This run uses the ASAP7 PDK with modified .lib files. The gates' delay, capacitance and power values were changed, so the results differ from those of the original ASAP7. The other PDK files (.lef, .gds, wire RC) are unchanged.

===== config.mk =====
export PLATFORM = asap7
export DESIGN_NAME = frame_transmitter
export DESIGN_NICKNAME = d
export VERILOG_FILES = /design/src/rtl/frame_transmitter.sv
export SDC_FILE = /design/constraint.sdc
export NUM_CORES = 1
export LEC_CHECK = 0
export ABC_AREA = 1
export BUFFER_PORTS_ARGS = -buffer_cell BUFx3_ASAP7_75t_R
export CORE_AREA = 1 1 15.7 15.9
export CORNER = WC
export DETAILED_ROUTE_END_ITERATION = 10
export DIE_AREA = 0 0 16.7 16.9
export PLACE_DENSITY = 0.85
export SLEW_MARGIN = 5
export SYNTH_ARGS = -nofsm -noshare
export SYNTH_HDL_FRONTEND = slang
export SYNTH_SLANG_ARGS = --single-unit
export WC_NLDM_LIB_FILES = /design/modified/asap7sc7p5t_AO_RVT_SS_nldm_211120.lib /design/modified/asap7sc7p5t_INVBUF_RVT_SS_nldm_220122.lib /design/modified/asap7sc7p5t_OA_RVT_SS_nldm_211120.lib /design/modified/asap7sc7p5t_SIMPLE_RVT_SS_nldm_211120.lib /design/modified/asap7sc7p5t_SEQ_RVT_SS_nldm_220123.lib

===== constraint.sdc =====
# times in ps, capacitances in fF
create_clock -name clk_in -period 920 [get_ports clk_in]
set_clock_uncertainty 15 [all_clocks]
set_input_delay 184 -clock clk_in [delete_from_list [all_inputs] [get_ports clk_in]]
set_output_delay 184 -clock clk_in [all_outputs]
set_load 1 [all_outputs]

===== src/rtl/frame_transmitter.sv =====
// frame_transmitter: buffers a 1..MAX_WORDS payload and emits
// HEADER|CHAN|DATA|CRC|TRAILER frames on a 16-bit word bus.
//
// Ports:
//   clk_in, rst_n (async, active low)
//   start / start_ready    frame request handshake, IDLE only
//   channel, len_words     one-hot channel and payload length,
//                          sampled on an accepted start
//   crc_inject             send ~crc (FRAME_TX_CRC_INJ_EN only)
//   s_data/s_valid/s_ready payload load, first word is the MSW
//   data_out, frame_act    framed word stream and frame strobe
//   done                   pulse on the last trailer word
//   cfg_err                pulse after a rejected start
//
// Build option: FRAME_TX_CRC_INJ_EN adds the crc_inject port.
module frame_transmitter #(
  parameter logic [31:0] HEADER    = 32'hE0E0E0E0,
  parameter logic [31:0] TRAILER   = 32'h0E0E0E0E,
  parameter int          MAX_WORDS = 8,
  parameter int          GAP_WORDS = 1
) (
  input  logic        clk_in,
  input  logic        rst_n,
  input  logic        start,
  output logic        start_ready,
  input  logic [7:0]  channel,
  input  logic [3:0]  len_words,
`ifdef FRAME_TX_CRC_INJ_EN
  input  logic        crc_inject,
`endif
  input  logic [15:0] s_data,
  input  logic        s_valid,
  output logic        s_ready,
  output logic [15:0] data_out,
  output logic        frame_act,
  output logic        done,
  output logic        cfg_err
);

  localparam int IW =
    (MAX_WORDS > 1) ? $clog2(MAX_WORDS) : 1;
  localparam int GW =
    (GAP_WORDS > 1) ? $clog2(GAP_WORDS) : 1;
  localparam logic [3:0] LEN_MAX = 4'(MAX_WORDS);
  localparam logic [GW-1:0] GAP_LAST =
    GW'(GAP_WORDS - 1);

  typedef enum logic [3:0] {
    S_IDLE,
    S_LOAD,
    S_HDR_H,
    S_HDR_L,
    S_CHAN,
    S_DATA,
    S_CRC,
    S_TRL_H,
    S_TRL_L,
    S_GAP
  } state_t;

  state_t state_q, state_d;

  logic [15:0]   mem_q [MAX_WORDS];
  logic [7:0]    chan_q;
  logic [3:0]    len_q;
  logic [3:0]    idx_q, idx_d;
  logic [15:0]   crc_q, crc_d;
  logic [GW-1:0] gap_q, gap_d;
  logic [15:0]   crc_tx;
  logic          idle;
  logic          cfg_ok;
  logic          last_idx;

  // Parallel form of the MSB-first XMODEM shift:
  // with a 16-bit word the data folds into the
  // register up front, then 16 plain shifts.
  function automatic logic [15:0] crc16_upd(
    input logic [15:0] c,
    input logic [15:0] w
  );
    logic [15:0] r;
    r = c ^ w;
    for (int i = 0; i < 16; i++) begin
      if (r[15]) r = {r[14:0], 1'b0} ^ 16'h1021;
      else       r = {r[14:0], 1'b0};
    end
    return r;
  endfunction

  assign idle        = (state_q == S_IDLE);
  assign start_ready = idle;
  assign s_ready     = (state_q == S_LOAD);
  assign last_idx    = (idx_q == (len_q - 4'd1));

  // One-hot: non-zero with no second bit set.
  assign cfg_ok =
    (channel != 8'h00) &&
    ((channel & (channel - 8'h01)) == 8'h00) &&
    (len_words != 4'h0) &&
    (len_words <= LEN_MAX);

`ifdef FRAME_TX_CRC_INJ_EN
  logic inj_q;

  always_ff @(posedge clk_in or negedge rst_n) begin
    if (!rst_n) begin
      inj_q <= 1'b0;
    end else if (idle && start && cfg_ok) begin
      inj_q <= crc_inject;
    end
  end

  assign crc_tx = inj_q ? ~crc_q : crc_q;
`else
  assign crc_tx = crc_q;
`endif

  always_comb begin
    state_d   = state_q;
    idx_d     = idx_q;
    crc_d     = crc_q;
    gap_d     = gap_q;
    data_out  = 16'h0000;
    frame_act = 1'b0;
    done      = 1'b0;
    unique case (state_q)
      S_IDLE: begin
        if (start && cfg_ok) begin
          state_d = S_LOAD;
          idx_d   = 4'd0;
          crc_d   = 16'h0000;
        end
      end
      S_LOAD: begin
        if (s_valid) begin
          crc_d = crc16_upd(crc_q, s_data);
          if (last_idx) begin
            state_d = S_HDR_H;
            idx_d   = 4'd0;
          end else begin
            idx_d = idx_q + 4'd1;
          end
        end
      end
      S_HDR_H: begin
        data_out  = HEADER[31:16];
        frame_act = 1'b1;
        state_d   = S_HDR_L;
      end
      S_HDR_L: begin
        data_out  = HEADER[15:0];
        frame_act = 1'b1;
        state_d   = S_CHAN;
      end
      S_CHAN: begin
        data_out  = {8'h00, chan_q};
        frame_act = 1'b1;
        state_d   = S_DATA;
      end
      S_DATA: begin
        data_out  = mem_q[idx_q[IW-1:0]];
        frame_act = 1'b1;
        if (last_idx) begin
          state_d = S_CRC;
          idx_d   = 4'd0;
        end else begin
          idx_d = idx_q + 4'd1;
        end
      end
      S_CRC: begin
        data_out  = crc_tx;
        frame_act = 1'b1;
        state_d   = S_TRL_H;
      end
      S_TRL_H: begin
        data_out  = TRAILER[31:16];
        frame_act = 1'b1;
        state_d   = S_TRL_L;
      end
      S_TRL_L: begin
        data_out  = TRAILER[15:0];
        frame_act = 1'b1;
        done      = 1'b1;
        state_d   = S_GAP;
        gap_d     = '0;
      end
      S_GAP: begin
        if (gap_q == GAP_LAST) begin
          state_d = S_IDLE;
        end else begin
          gap_d = gap_q + 1'b1;
        end
      end
      default: begin
        state_d = S_IDLE;
      end
    endcase
  end

  always_ff @(posedge clk_in or negedge rst_n) begin
    if (!rst_n) begin
      state_q <= S_IDLE;
      idx_q   <= 4'd0;
      crc_q   <= 16'h0000;
      gap_q   <= '0;
      chan_q  <= 8'h00;
      len_q   <= 4'd0;
      cfg_err <= 1'b0;
    end else begin
      state_q <= state_d;
      idx_q   <= idx_d;
      crc_q   <= crc_d;
      gap_q   <= gap_d;
      cfg_err <= idle && start && !cfg_ok;
      if (idle && start && cfg_ok) begin
        chan_q <= channel;
        len_q  <= len_words;
      end
    end
  end

  // Payload store; stale contents are harmless
  // because every word is rewritten before use.
  always_ff @(posedge clk_in) begin
    if (s_ready && s_valid) begin
      mem_q[idx_q[IW-1:0]] <= s_data;
    end
  end

endmodule

===== asap7_excerpts/config.mk =====
# From asap7/config.mk (excerpt)
# The design's config.mk overrides what is set with ?=.
export DONT_USE_CELLS          = *x1p*_ASAP7* *xp*_ASAP7*
export DONT_USE_CELLS          += SDF* ICG*
export IO_PLACER_H             ?= M4
export IO_PLACER_V             ?= M5
export PLACE_DENSITY ?= 0.60
export MIN_ROUTING_LAYER       ?= M2
export MIN_CLK_ROUTING_LAYER   ?= M4
export MAX_ROUTING_LAYER       ?= M7

===== asap7_excerpts/tech.lef =====
# From asap7/lef/asap7_tech_1x_201209.lef (excerpt)
LAYER M2
  TYPE ROUTING ;
  DIRECTION HORIZONTAL ;
  WIDTH 0.018 ;
  PITCH 0.045 0.036 ;
END M2
LAYER M3
  TYPE ROUTING ;
  DIRECTION VERTICAL ;
  PITCH 0.036 ;
  WIDTH 0.018 ;
END M3
LAYER M4
  TYPE ROUTING ;
  DIRECTION HORIZONTAL ;
  PITCH 0.048 ;
  WIDTH 0.024 ;
END M4
LAYER M5
  TYPE ROUTING ;
  DIRECTION VERTICAL ;
  PITCH 0.048 ;
  WIDTH 0.024 ;
END M5
LAYER M6
  TYPE ROUTING ;
  DIRECTION HORIZONTAL ;
  PITCH 0.064 ;
  WIDTH 0.032 ;
END M6
LAYER M7
  TYPE ROUTING ;
  DIRECTION VERTICAL ;
  PITCH 0.064 ;
  WIDTH 0.032 ;
  TYPE ROUTING ;
  DIRECTION VERTICAL ;
END M7
# From asap7/lef/asap7sc7p5t_28_R_1x_220121a.lef (excerpt)
SITE asap7sc7p5t
  CLASS CORE ;
  SIZE 0.054 BY 0.270 ;
END asap7sc7p5t

===== asap7_excerpts/setRC.tcl =====
# From asap7/setRC.tcl (excerpt)
# kohm/um and fF/um, for estimates until the routed wires are extracted.
set_layer_rc -layer M2 -resistance 4.62311E-02 -capacitance 1.84542E-01
set_layer_rc -layer M3 -resistance 3.63251E-02 -capacitance 1.53955E-01
set_layer_rc -layer M4 -resistance 2.03083E-02 -capacitance 1.89434E-01
set_layer_rc -layer M5 -resistance 1.93005E-02 -capacitance 1.71593E-01
set_layer_rc -layer M6 -resistance 1.18619E-02 -capacitance 1.76146E-01
set_layer_rc -layer M7 -resistance 1.25311E-02 -capacitance 1.47030E-01
set_wire_rc -signal -resistance 3.23151E-02 -capacitance 1.73323E-01
set_wire_rc -clock -resistance 5.13971E-02 -capacitance 1.44549E-01

===== asap7_excerpts/modified/cells.lib =====
/* Modified .lib (not the original ASAP7 values) */
/* Excerpt of the modified library that the flow read. Cells: for some kinds of gate, the type with
   the most instances after synthesis. Some cells of the worst setup path after layout are included.
   Delay tables are given for some arcs of that path, cut to the rows and columns near its slews and
   loads. Of an arc's conditions, only those that set its delay on the path are kept. Further tables
   are examples, with their first few index points only. Units and nominal conditions, the same in
   each file, are given once. Other cells, attributes and tables are omitted. */
/* /design/modified/asap7sc7p5t_AO_RVT_SS_nldm_211120.lib (modified) */
library (asap7sc7p5t_AO_RVT_SS_nldm_211120) {
  delay_model : table_lookup;
  capacitive_load_unit (1,ff);
  leakage_power_unit : "1pW";
  time_unit : "1ps";
  voltage_unit : "1V";
  nom_voltage : 0.63;
  lu_table_template (delay_template_7x7_x1) {
    variable_1 : input_net_transition;
    variable_2 : total_output_net_capacitance;
  }
  power_lut_template (power_template_7x7_x1) {
    variable_1 : input_transition_time;
    variable_2 : total_output_net_capacitance;
  }
  cell (AO21x1_ASAP7_75t_R) {
    area : 0.08748;
    leakage_power () {
      value : 1340.28;
    }
    pin (Y) {
      direction : output;
      function : "(A1 * A2) + (B)";
      timing () {
        related_pin : "B";
        timing_sense : positive_unate;
        timing_type : combinational;
        when : "(!A1 * A2)";
        cell_fall (delay_template_7x7_x1) {
          index_1 ("20, 40, 80, 160");
          index_2 ("0.72, 1.44, 2.88, 5.76");
          values ( \
            "49.559, 56.138, 67.404, 87.9853", \
            "56.2425, 62.8249, 74.1268, 94.7283", \
            "65.8883, 72.9478, 84.7307, 105.622", \
            "79.763, 87.1917, 99.3693, 120.681" \
          );
        }
      }
      internal_power () {
        related_pin : "B";
        when : "(!A1 * !A2)";
        rise_power (power_template_7x7_x1) {
          index_1 ("5, 10, 20");
          index_2 ("0.72, 1.44");
          values ( \
            "0.0792647, 0.081865", \
            "0.0769687, 0.0796695", \
            "0.0727472, 0.0751369" \
          );
        }
      }
    }
    pin (A1) {
      direction : input;
      capacitance : 0.658568;
    }
    pin (A2) {
      direction : input;
      capacitance : 0.676163;
    }
    pin (B) {
      direction : input;
      capacitance : 0.6773;
    }
  }
}
/* /design/modified/asap7sc7p5t_INVBUF_RVT_SS_nldm_220122.lib (modified) */
library (asap7sc7p5t_INVBUF_RVT_SS_nldm_211120) {
  lu_table_template (delay_template_7x7_x1) {
    variable_1 : input_net_transition;
    variable_2 : total_output_net_capacitance;
  }
  cell (BUFx2_ASAP7_75t_R) {
    area : 0.0729;
    leakage_power () {
      value : 1999.05;
    }
    pin (Y) {
      direction : output;
      function : "A";
    }
    pin (A) {
      direction : input;
      capacitance : 0.67871;
    }
  }
  cell (BUFx3_ASAP7_75t_R) {
    area : 0.08748;
    pin (Y) {
      direction : output;
      function : "A";
      timing () {
        related_pin : "A";
        timing_sense : positive_unate;
        timing_type : combinational;
        cell_fall (delay_template_7x7_x1) {
          index_1 ("20, 40");
          index_2 ("1.44, 2.88, 5.76");
          values ( \
            "33.9976, 37.8282, 44.2174", \
            "41.8543, 45.6557, 52.0689" \
          );
        }
      }
    }
    pin (A) {
      direction : input;
      capacitance : 0.787527;
    }
  }
  cell (INVx1_ASAP7_75t_R) {
    area : 0.04374;
    leakage_power () {
      value : 424.295;
    }
    pin (Y) {
      direction : output;
      function : "!A";
      timing () {
        related_pin : "A";
        timing_sense : negative_unate;
        timing_type : combinational;
        cell_fall (delay_template_7x7_x1) {
          index_1 ("40, 80");
          index_2 ("1.44, 2.88, 5.76");
          values ( \
            "30.3582, 41.1822, 59.1755", \
            "41.6088, 56.7959, 79.1338" \
          );
        }
      }
    }
    pin (A) {
      direction : input;
      capacitance : 0.682944;
    }
  }
}
/* /design/modified/asap7sc7p5t_OA_RVT_SS_nldm_211120.lib (modified) */
library (asap7sc7p5t_OA_RVT_SS_nldm_211120) {
  lu_table_template (delay_template_7x7_x1) {
    variable_1 : input_net_transition;
    variable_2 : total_output_net_capacitance;
  }
  cell (OA21x2_ASAP7_75t_R) {
    area : 0.10206;
    leakage_power () {
      value : 2271.07;
    }
    pin (Y) {
      direction : output;
      function : "(A1 * B) + (A2 * B)";
      timing () {
        related_pin : "B";
        timing_sense : positive_unate;
        timing_type : combinational;
        when : "(A1 * !A2)";
        cell_rise (delay_template_7x7_x1) {
          index_1 ("20, 40");
          index_2 ("1.44, 2.88, 5.76");
          values ( \
            "44.0475, 51.2897, 63.957", \
            "50.2344, 57.4724, 70.1375" \
          );
        }
      }
    }
    pin (A1) {
      direction : input;
      capacitance : 0.605346;
    }
    pin (A2) {
      direction : input;
      capacitance : 0.64065;
    }
    pin (B) {
      direction : input;
      capacitance : 0.627297;
    }
  }
}
/* /design/modified/asap7sc7p5t_SIMPLE_RVT_SS_nldm_211120.lib (modified) */
library (asap7sc7p5t_SIMPLE_RVT_SS_nldm_211120) {
  lu_table_template (delay_template_7x7_x1) {
    variable_1 : input_net_transition;
    variable_2 : total_output_net_capacitance;
  }
  power_lut_template (power_template_7x7_x1) {
    variable_1 : input_transition_time;
    variable_2 : total_output_net_capacitance;
  }
  cell (AND3x1_ASAP7_75t_R) {
    area : 0.08748;
    leakage_power () {
      value : 904.68;
    }
    pin (Y) {
      direction : output;
      function : "(A * B * C)";
      timing () {
        related_pin : "A";
        timing_sense : positive_unate;
        timing_type : combinational;
        cell_rise (delay_template_7x7_x1) {
          index_1 ("5, 10");
          index_2 ("0.72, 1.44");
          values ( \
            "27.8322, 32.8953", \
            "28.8828, 33.916" \
          );
        }
      }
    }
    pin (A) {
      direction : input;
      capacitance : 0.735215;
    }
    pin (B) {
      direction : input;
      capacitance : 0.684918;
    }
    pin (C) {
      direction : input;
      capacitance : 0.68386;
    }
  }
  cell (NAND2x1_ASAP7_75t_R) {
    area : 0.08748;
    leakage_power () {
      value : 703.731;
    }
    pin (Y) {
      direction : output;
      function : "(!A) + (!B)";
      timing () {
        related_pin : "A";
        timing_sense : negative_unate;
        timing_type : combinational;
        cell_rise (delay_template_7x7_x1) {
          index_1 ("40, 80, 160, 320");
          index_2 ("2.88, 5.76");
          values ( \
            "41.6962, 59.7493", \
            "55.7601, 74.9307", \
            "75.8649, 101.878", \
            "103.838, 139.18" \
          );
        }
      }
      internal_power () {
        related_pin : "B";
        rise_power (power_template_7x7_x1) {
          index_1 ("5, 10, 20");
          index_2 ("0.72, 1.44, 2.88");
          values ( \
            "0.219864, 0.226741, 0.231744", \
            "0.210834, 0.219445, 0.225409", \
            "0.203823, 0.208467, 0.217162" \
          );
        }
      }
    }
    pin (A) {
      direction : input;
      capacitance : 1.03589;
    }
    pin (B) {
      direction : input;
      capacitance : 1.03538;
    }
  }
  cell (NOR2x1_ASAP7_75t_R) {
    area : 0.08748;
    leakage_power () {
      value : 933.246;
    }
    pin (Y) {
      direction : output;
      function : "(!A * !B)";
      timing () {
        related_pin : "A";
        timing_sense : negative_unate;
        timing_type : combinational;
        cell_rise (delay_template_7x7_x1) {
          index_1 ("5, 10");
          index_2 ("0.72, 1.44, 2.88");
          values ( \
            "13.108, 17.4791, 26.1259", \
            "14.6422, 19.0457, 27.728" \
          );
        }
      }
    }
    pin (A) {
      direction : input;
      capacitance : 1.14705;
    }
    pin (B) {
      direction : input;
      capacitance : 1.1659;
    }
  }
  cell (OR3x1_ASAP7_75t_R) {
    area : 0.08748;
    leakage_power () {
      value : 949.375;
    }
    pin (Y) {
      direction : output;
      function : "(A) + (B) + (C)";
      timing () {
        related_pin : "A";
        timing_sense : positive_unate;
        timing_type : combinational;
        cell_rise (delay_template_7x7_x1) {
          index_1 ("20, 40, 80, 160");
          index_2 ("0.72, 1.44, 2.88, 5.76");
          values ( \
            "28.8822, 34.6345, 45.5879, 67.4345", \
            "35.235, 41.0332, 52.1883, 74.0713", \
            "43.7886, 49.6935, 60.8794, 82.82", \
            "55.1761, 61.2759, 72.504, 94.504" \
          );
        }
      }
    }
    pin (A) {
      direction : input;
      capacitance : 0.58213;
    }
    pin (B) {
      direction : input;
      capacitance : 0.541557;
    }
    pin (C) {
      direction : input;
      capacitance : 0.542109;
    }
  }
  cell (TIEHIx1_ASAP7_75t_R) {
    area : 0.04374;
    leakage_power () {
      value : 0.936672;
    }
    pin (H) {
      direction : output;
      function : "1";
    }
  }
  cell (XOR2x2_ASAP7_75t_R) {
    area : 0.16038;
    leakage_power () {
      value : 2435.73;
    }
    pin (Y) {
      direction : output;
      function : "(A * !B) + (!A * B)";
      timing () {
        related_pin : "A";
        timing_sense : positive_unate;
        timing_type : combinational;
        when : "!B";
        cell_rise (delay_template_7x7_x1) {
          index_1 ("5, 10, 20");
          index_2 ("1.44, 2.88, 5.76");
          values ( \
            "44.0594, 52.2031, 66.2346", \
            "46.0021, 54.1284, 68.15", \
            "49.3488, 57.4748, 71.4738" \
          );
        }
      }
    }
    pin (A) {
      direction : input;
      capacitance : 0.89809;
    }
    pin (B) {
      direction : input;
      capacitance : 0.955225;
    }
  }
}
/* /design/modified/asap7sc7p5t_SEQ_RVT_SS_nldm_220123.lib (modified) */
library (asap7sc7p5t_SEQ_RVT_SS_nldm_220123) {
  lu_table_template (delay_template_7x7) {
    variable_1 : input_net_transition;
    variable_2 : total_output_net_capacitance;
  }
  power_lut_template (passive_power_template_7x1) {
    variable_1 : input_transition_time;
  }
  cell (DFFASRHQNx1_ASAP7_75t_R) {
    area : 0.37908;
    pin (QN) {
      direction : output;
      function : "IQN";
      timing () {
        related_pin : "CLK";
        timing_sense : non_unate;
        timing_type : rising_edge;
        cell_fall (delay_template_7x7) {
          index_1 ("20, 40");
          index_2 ("2.88, 5.76, 11.52");
          values ( \
            "122.565, 145.575, 182.179", \
            "130.309, 153.303, 189.946" \
          );
        }
      }
    }
    pin (CLK) {
      direction : input;
      capacitance : 0.412283;
    }
    pin (D) {
      direction : input;
      capacitance : 0.50142;
    }
    pin (RESETN) {
      direction : input;
      capacitance : 0.668824;
    }
    pin (SETN) {
      direction : input;
      capacitance : 0.975089;
    }
    ff (IQN,IQNN) {
      clear : "!SETN";
      clocked_on : "CLK";
      next_state : "!D";
      preset : "!RESETN";
    }
  }
  cell (DFFHQNx1_ASAP7_75t_R) {
    area : 0.2916;
    leakage_power () {
      value : 2738.97;
    }
    pin (QN) {
      direction : output;
      function : "IQN";
    }
    pin (CLK) {
      direction : input;
      capacitance : 0.424306;
      internal_power () {
        when : "(!D * !QN)";
        fall_power (passive_power_template_7x1) {
          index_1 ("5, 10");
          values ( \
            "0.509971, 0.507595" \
          );
        }
      }
    }
    pin (D) {
      direction : input;
      capacitance : 0.49849;
    }
    ff (IQN,IQNN) {
      clocked_on : "CLK";
      next_state : "!D";
    }
  }
}

The following results are with the modified .lib, not the original.
# == Word level (Yosys, flattened, before mapping) ==
# Memory sizes are Yosys's and may differ from the RTL's.
# Index checks and enable logic that the tools add are counted.
# totals
word_cells,134
inputBits,32
mem_count,1
ram_bits,128
latch_bits,0
mem_bits_ro,0
register_bits,38
# classes
n_mux,66
mul,0
reduce_logical,22
n_bitwise,18
eq_ne,15
div,0
magnitude_cmp,1
add_sub_neg,4
shifts,0
# mem_list
name,depth,word_bits,rd,rd_ports_with_merged_regs,wr,line,rtl
mem_q,8,16,1,0,1,63,logic [15:0] mem_q [MAX_WORDS];
# ops
op,n
16-bit two-way mux,32
13-bit two-way mux,16
16-bit one-hot mux with 5 select lines,1
3-bit NOT,16
4-bit one-hot mux with 10 select lines,1
4-bit two-way mux,8
16-bit one-hot mux with 2 select lines,1
"4-bit by 3-bit equality test with 1-bit output, second input constant",4
16-bit bitwise XOR,1
4-bit one-hot mux with 3 select lines,1
8-bit AND,1
"4-bit by 2-bit equality test with 1-bit output, second input constant",2
"4-bit equality test, second input constant",2
1-bit logical AND,8
8-bit logical NOT,1
8-bit nonzero test,1
"8-bit by 1-bit subtractor with 8-bit output, second input constant",1
7-bit OR reduction,1
"2-bit inequality test, second input constant",3
3-bit AND reduction,2
1-bit two-way mux,5
5-bit AND reduction,1
"4-bit by 1-bit adder with 4-bit output, second input constant",1
"4-bit by 1-bit equality test with 1-bit output, second input constant",1
other kinds (12),15

# == Longest topological paths before layout ==
# logic_depth
depth_word,65
mapped_depth,13
ltp_nobuf,12

# == Least setup slack after synthesis ==
# No wires, ideal clock.
# synth_path
path_kind,flip-flop to output port
from,register idx_q[0]
to,output data_out[12]
path_stages_with_launch,10
setup_slack_ps,232.5
arrival_ps,488.5
t_required_ps,721.0
path_cell_list,DFFASRHQNx1 -> BUFx3 -> INVx3 -> NOR2x1 -> INVx2 -> BUFx2 -> NOR2x1 -> OR3x1 -> AND2x2 -> AO21x1
# synth_via
elab_chain_len,2
# synth_rtl
item,line,rtl
start: declaration,66,"logic [3:0] idx_q, idx_d;"
start signal: assignment,211,idx_q <= idx_d;
memory 8 x 16 bit,-,
16-bit one-hot mux with 5 select lines,126,unique case (state_q)
end: declaration,34,"output logic [15:0] data_out,"
# Every way passes these cells.

# == Final worst setup path ==
# layout_path
from,register state_q[1]
to,output data_out[10]
# layout_via
elab_chain_len,3
word_cells_on_any_way,10
cone_classes,7 x eq/ne; 1 x mux; 2 x reduce/logical
# layout_rtl
item,line,rtl
start: declaration,61,"state_t state_q, state_d;"
start signal: assignment,210,state_q <= state_d;
4-bit by 2-bit equality test with 1-bit output (tied with other cells),126,
2-bit OR reduction (no source line),-,
16-bit one-hot mux with 5 select lines (*),126,
# Every way passes the cells marked *; elsewhere a longest branch is shown, timed or not.

# == Cells and area after synthesis, for the excerpt's cell types ==
# synth_cell_usage
lib_cell,n,total_area_um2
AO21x1,160,13.997
NAND2x1,146,12.772
NOR2x1,136,11.897
DFFHQNx1,128,37.325
INVx1,79,3.455
OA21x2,53,5.409
AND3x1,46,4.024
BUFx2,45,3.280
DFFASRHQNx1,37,14.026
OR3x1,28,2.449
XOR2x2,24,3.849
BUFx3,14,1.225
TIEHIx1,1,0.044
types not in the excerpt (23),200,24.699
total,1097,138.452

# == Cell delays on the worst setup path of the routed design ==
# With extracted wires. A load is pins plus wire; the timer also models wire resistance, so a delay can differ from the table's value at that load.
# layout_path_start
path_kind,flip-flop to output port
launch_clock_arrival_ps,160.6
# layout_arcs
lib_cell,arc,edge_in_out,wire_delay_in_ps,in_slew_ps,output_load_fF,cell_delay_ps
DFFASRHQNx1,CLK->QN,rise->fall,0.0,28.6,7.14,157.0
NAND2x1,A->Y,fall->rise,1.5,116.0,2.90,64.9
OR3x1,A->Y,rise->rise,0.2,73.8,1.77,50.9
OA21x2,B->Y,rise->rise,0.1,37.3,5.71,68.5
INVx1,A->Y,rise->fall,0.3,62.4,1.99,41.6
AO21x1,B->Y,fall->fall,0.3,46.0,2.28,70.7
AO21x1,B->Y,fall->fall,0.7,45.4,0.84,58.6
BUFx3,A->Y,fall->fall,0.1,23.8,1.14,34.7
# layout_capture
arrival_ps,710.7
t_required_ps,721.0
setup_slack_ps,10.3

The following results are with the modified .lib, not the original.
==> impl_metrics.toml <==
[worst_setup_path]
critPathKind = "flop to output port"
cp_max_fo = 7
worstSetupEndpointType = "output port"
crit_arrival_ps = 711
start_kind = "flop"
worst_ep_required_time_ps = 721

[clocking]
htree_levels = 4
insertion_delay_ps = 163
cts_buffers = 17
cts_tree = "built"
cts_sinks = 165
clock-root-buffer = "BUFx4"
clk_pin_slew_worst_paths_ps = 31
hold_buffers = 0
cts_buffer_depth = 2

[timing]
hold_viol = 0
final.setup.tns_ps = 0
fin_ws_ps = 10.3
tightest_slew_ps = 262
drv_slew = 0
setup_viol = 0
min_period_ps = 910
final.period_utilization_pct = 98.9
grt_setup_unrepaired = "true"
max_slew_margin_pct = 18.2
timing.fmax_ghz = 1.10

[routing]
num_vias = 9539
drtAntennaViolNets = 0
wl_per_cell_microns = 2.16
drt-initial-drc-count = 226
vias_per_cell = 7.45
drt-total-wl_mm = 2.76
dr.pass1.iters = 5
remaining_drc_errors = 0

[yosys]
syn_area_per_cell_sq_um = 0.126
syn_inst = 1097
syn_area_sq_um = 138
synth_top_area_cell = "DFFHQNx1"
ys_seq_elements = 165
synth_top_area_share_pct = 27.0
yosys-top-cells-area = "DFFHQNx1, DFFASRHQNx1, AO21x1, NAND2x1, NOR2x1"
yosys_warnings = 1
ys_seq_area_share_pct = 37.1
synth_cell_types = 36

[finish]
finalInstanceArea_sq_um = 150
fillers = 1097
final_common_cell = "AO21x1"
drive_gt1_share_pct = 24.1
final_cell_mix = "AO21x1, NAND2x1, NOR2x1"
utilization_pct = 70.3
n_antenna_cell = 0
nNetsFinal = 1191
syn2layout_area_growth_pct = 8.39

[global_routing]
grt_pass1_wl_mm = 4.30
grt_max_degree = 57
grt_util_all_layers_pct = 11.9
overflow = 0
grt_pass1_vias = 8397

[placed_design]
preCtsSetupSlack_ps = 138
place_area_sq_um = 143
gp_congestion = 0.572
port_buffers = 52
dp_hpwl_mm = 1.94

[power_and_ir_drop]
clockPowerShare_pct = 15.7
pwr-share-seq_pct = 32.0
p_int_uw = 819
leakagePower_uw = 1.38
ir_drop_mv = 3.59
swShare_pct = 36.5
combinationalPowerShare_pct = 52.2
total_power_uw = 1290
switchingPower_uw = 472
cellPowerDensity_nw_per_um2 = 8610

[floorplanning]
initial_core_util_pct = 64.9
core_area_sq_um = 213
die_w_microns = 16.7
die_h_microns = 16.9
die_area_sq_um = 282
rows = 54
pin_count = 53

[outcome]
status = "completed"

[worst_hold_path]
hold_class = "primary input to async pin"

[job]
cap_violations = 0
[worst max-delay path, cell delays in order, from the launching register on]
cell         delay, ps
DFFASRHQNx1        157
NAND2x1             65
OR3x1               51
OA21x2              69
INVx1               42
AO21x1              71
AO21x1              59
BUFx3               35
[kinds of logic after synthesis]
family	share of synthesized area, %
and+or+nand+nor	31.7
AOI/OAI and AO/OA	20.5
DFF	37.1
buffers and inverters	7.05
xor gates and xnor gates	3.59
other	0.0316
[synth_stat cells]
| master | count |
|---|---|
| AND3x4 | 2 |
| OA211x2 | 17 |
| INVx1 | 79 |
| OR3x1 | 28 |
| INVx4 | 1 |
| INVx2 | 7 |
| OR2x2 | 1 |
| OAI21x1 | 50 |
| AND4x2 | 1 |
| NOR2x2 | 1 |
| AND3x1 | 46 |
| INVx3 | 1 |
| AND3x2 | 2 |
| NOR2x1 | 136 |
| BUFx2 | 45 |
| AND2x2 | 31 |
| BUFx6f | 4 |
| TIEHIx1 | 1 |
| NAND2x1 | 146 |
| NOR3x1 | 2 |
| NAND3x1 | 26 |
| DFFASRHQNx1 | 37 |
| AO21x1 | 160 |
| AO32x1 | 2 |
| AOI21x1 | 7 |
| AOI22x1 | 1 |
| BUFx3 | 14 |
| DFFHQNx1 | 128 |
| OA21x2 | 53 |
| AND2x4 | 2 |
| AND4x1 | 8 |
| XOR2x2 | 24 |
| BUFx4f | 1 |
| NAND2x2 | 24 |
| XNOR2x2 | 7 |
| BUFx12f | 2 |
[final timing paths]
kind,from,to,slack [ps],cells past startpoint
worst max register to register,state_q[3]$_DFFE_PN0P_,mem_q[5][2]$_DFFE_PP_,194,8
min in group clk_in,len_words[2],len_q[2]$_DFFE_PN0P_,44,3
worst min register to register,len_q[3]$_DFFE_PN0P_,len_q[3]$_DFFE_PN0P_,86,1
worst max-delay path,state_q[1]$_DFFE_PN0P_,data_out[10],10,7
max in group asynchronous,rst_n,len_q[2]$_DFFE_PN0P_,789,1
worst min-delay path,rst_n,crc_q[4]$_DFFE_PN0P_,32,1
[power groups by stage]
stage                     sequential, uW  combinational, uW  clock (uW)
final                                414                675         203
after global routing                 418                700         209
after CTS                            414                672         203
after detailed placement             421                665           0
after global placement               421                658           0
after floorplan                      412                605           0
[per-stage QoR]
stage / hold WS (ps) / cells
floorplan: 83.2 / 1133
global placement: 86.7 / 1243
detailed placement: 87.6 / 1243
CTS: 33.9 / 1278
global route: 29.7 / 1280
finish: 32.4 / 1280
[per-layer routing]
| metal | GRT usage, % | vias to the layer above | wire length (microns) |
|---|---|---|---|
| M1 | - | 3670 | - |
| M2 | 28.2 | 5205 | 993 |
| M3 | 24.1 | 600 | 1360 |
| M4 | 3.19 | 62 | 353 |
| M5 | 2.29 | 2 | 52 |
| M6 | 0 | 0 | 1 |
| M7 | 0 | - | 0 |
[sequential cells by signal, indices dropped and copies added, names as in the netlist]
name / flops
chan_q: 8
cfg_err: 1
idx_q: 4
len_q: 4
crc_q: 16
state_q: 4
mem_q: 128
[final cells by class]
type	count	area, sq um	area share, %
inverters	88	4.11	2.74
repair buffers	73	6.56	4.37
well taps	108	3.15	2.10
clock buffers	26	5.42	3.61
flip-flops and latches	165	51.4	34.2
clock inverters	6	0.539	0.359
multi-input cells	777	77.3	51.5
tie cells	37	1.62	1.08
[repair_timing]
action / in CTS / in global routing
pin swaps: 0 / 2
setup buffers: 3 / 3
hold endpoints to repair: 0 / 0
endpoints found under the setup margin: 16 / 16
gates resized for setup: 3 / 7
Power figures use the tool's default switching activity.
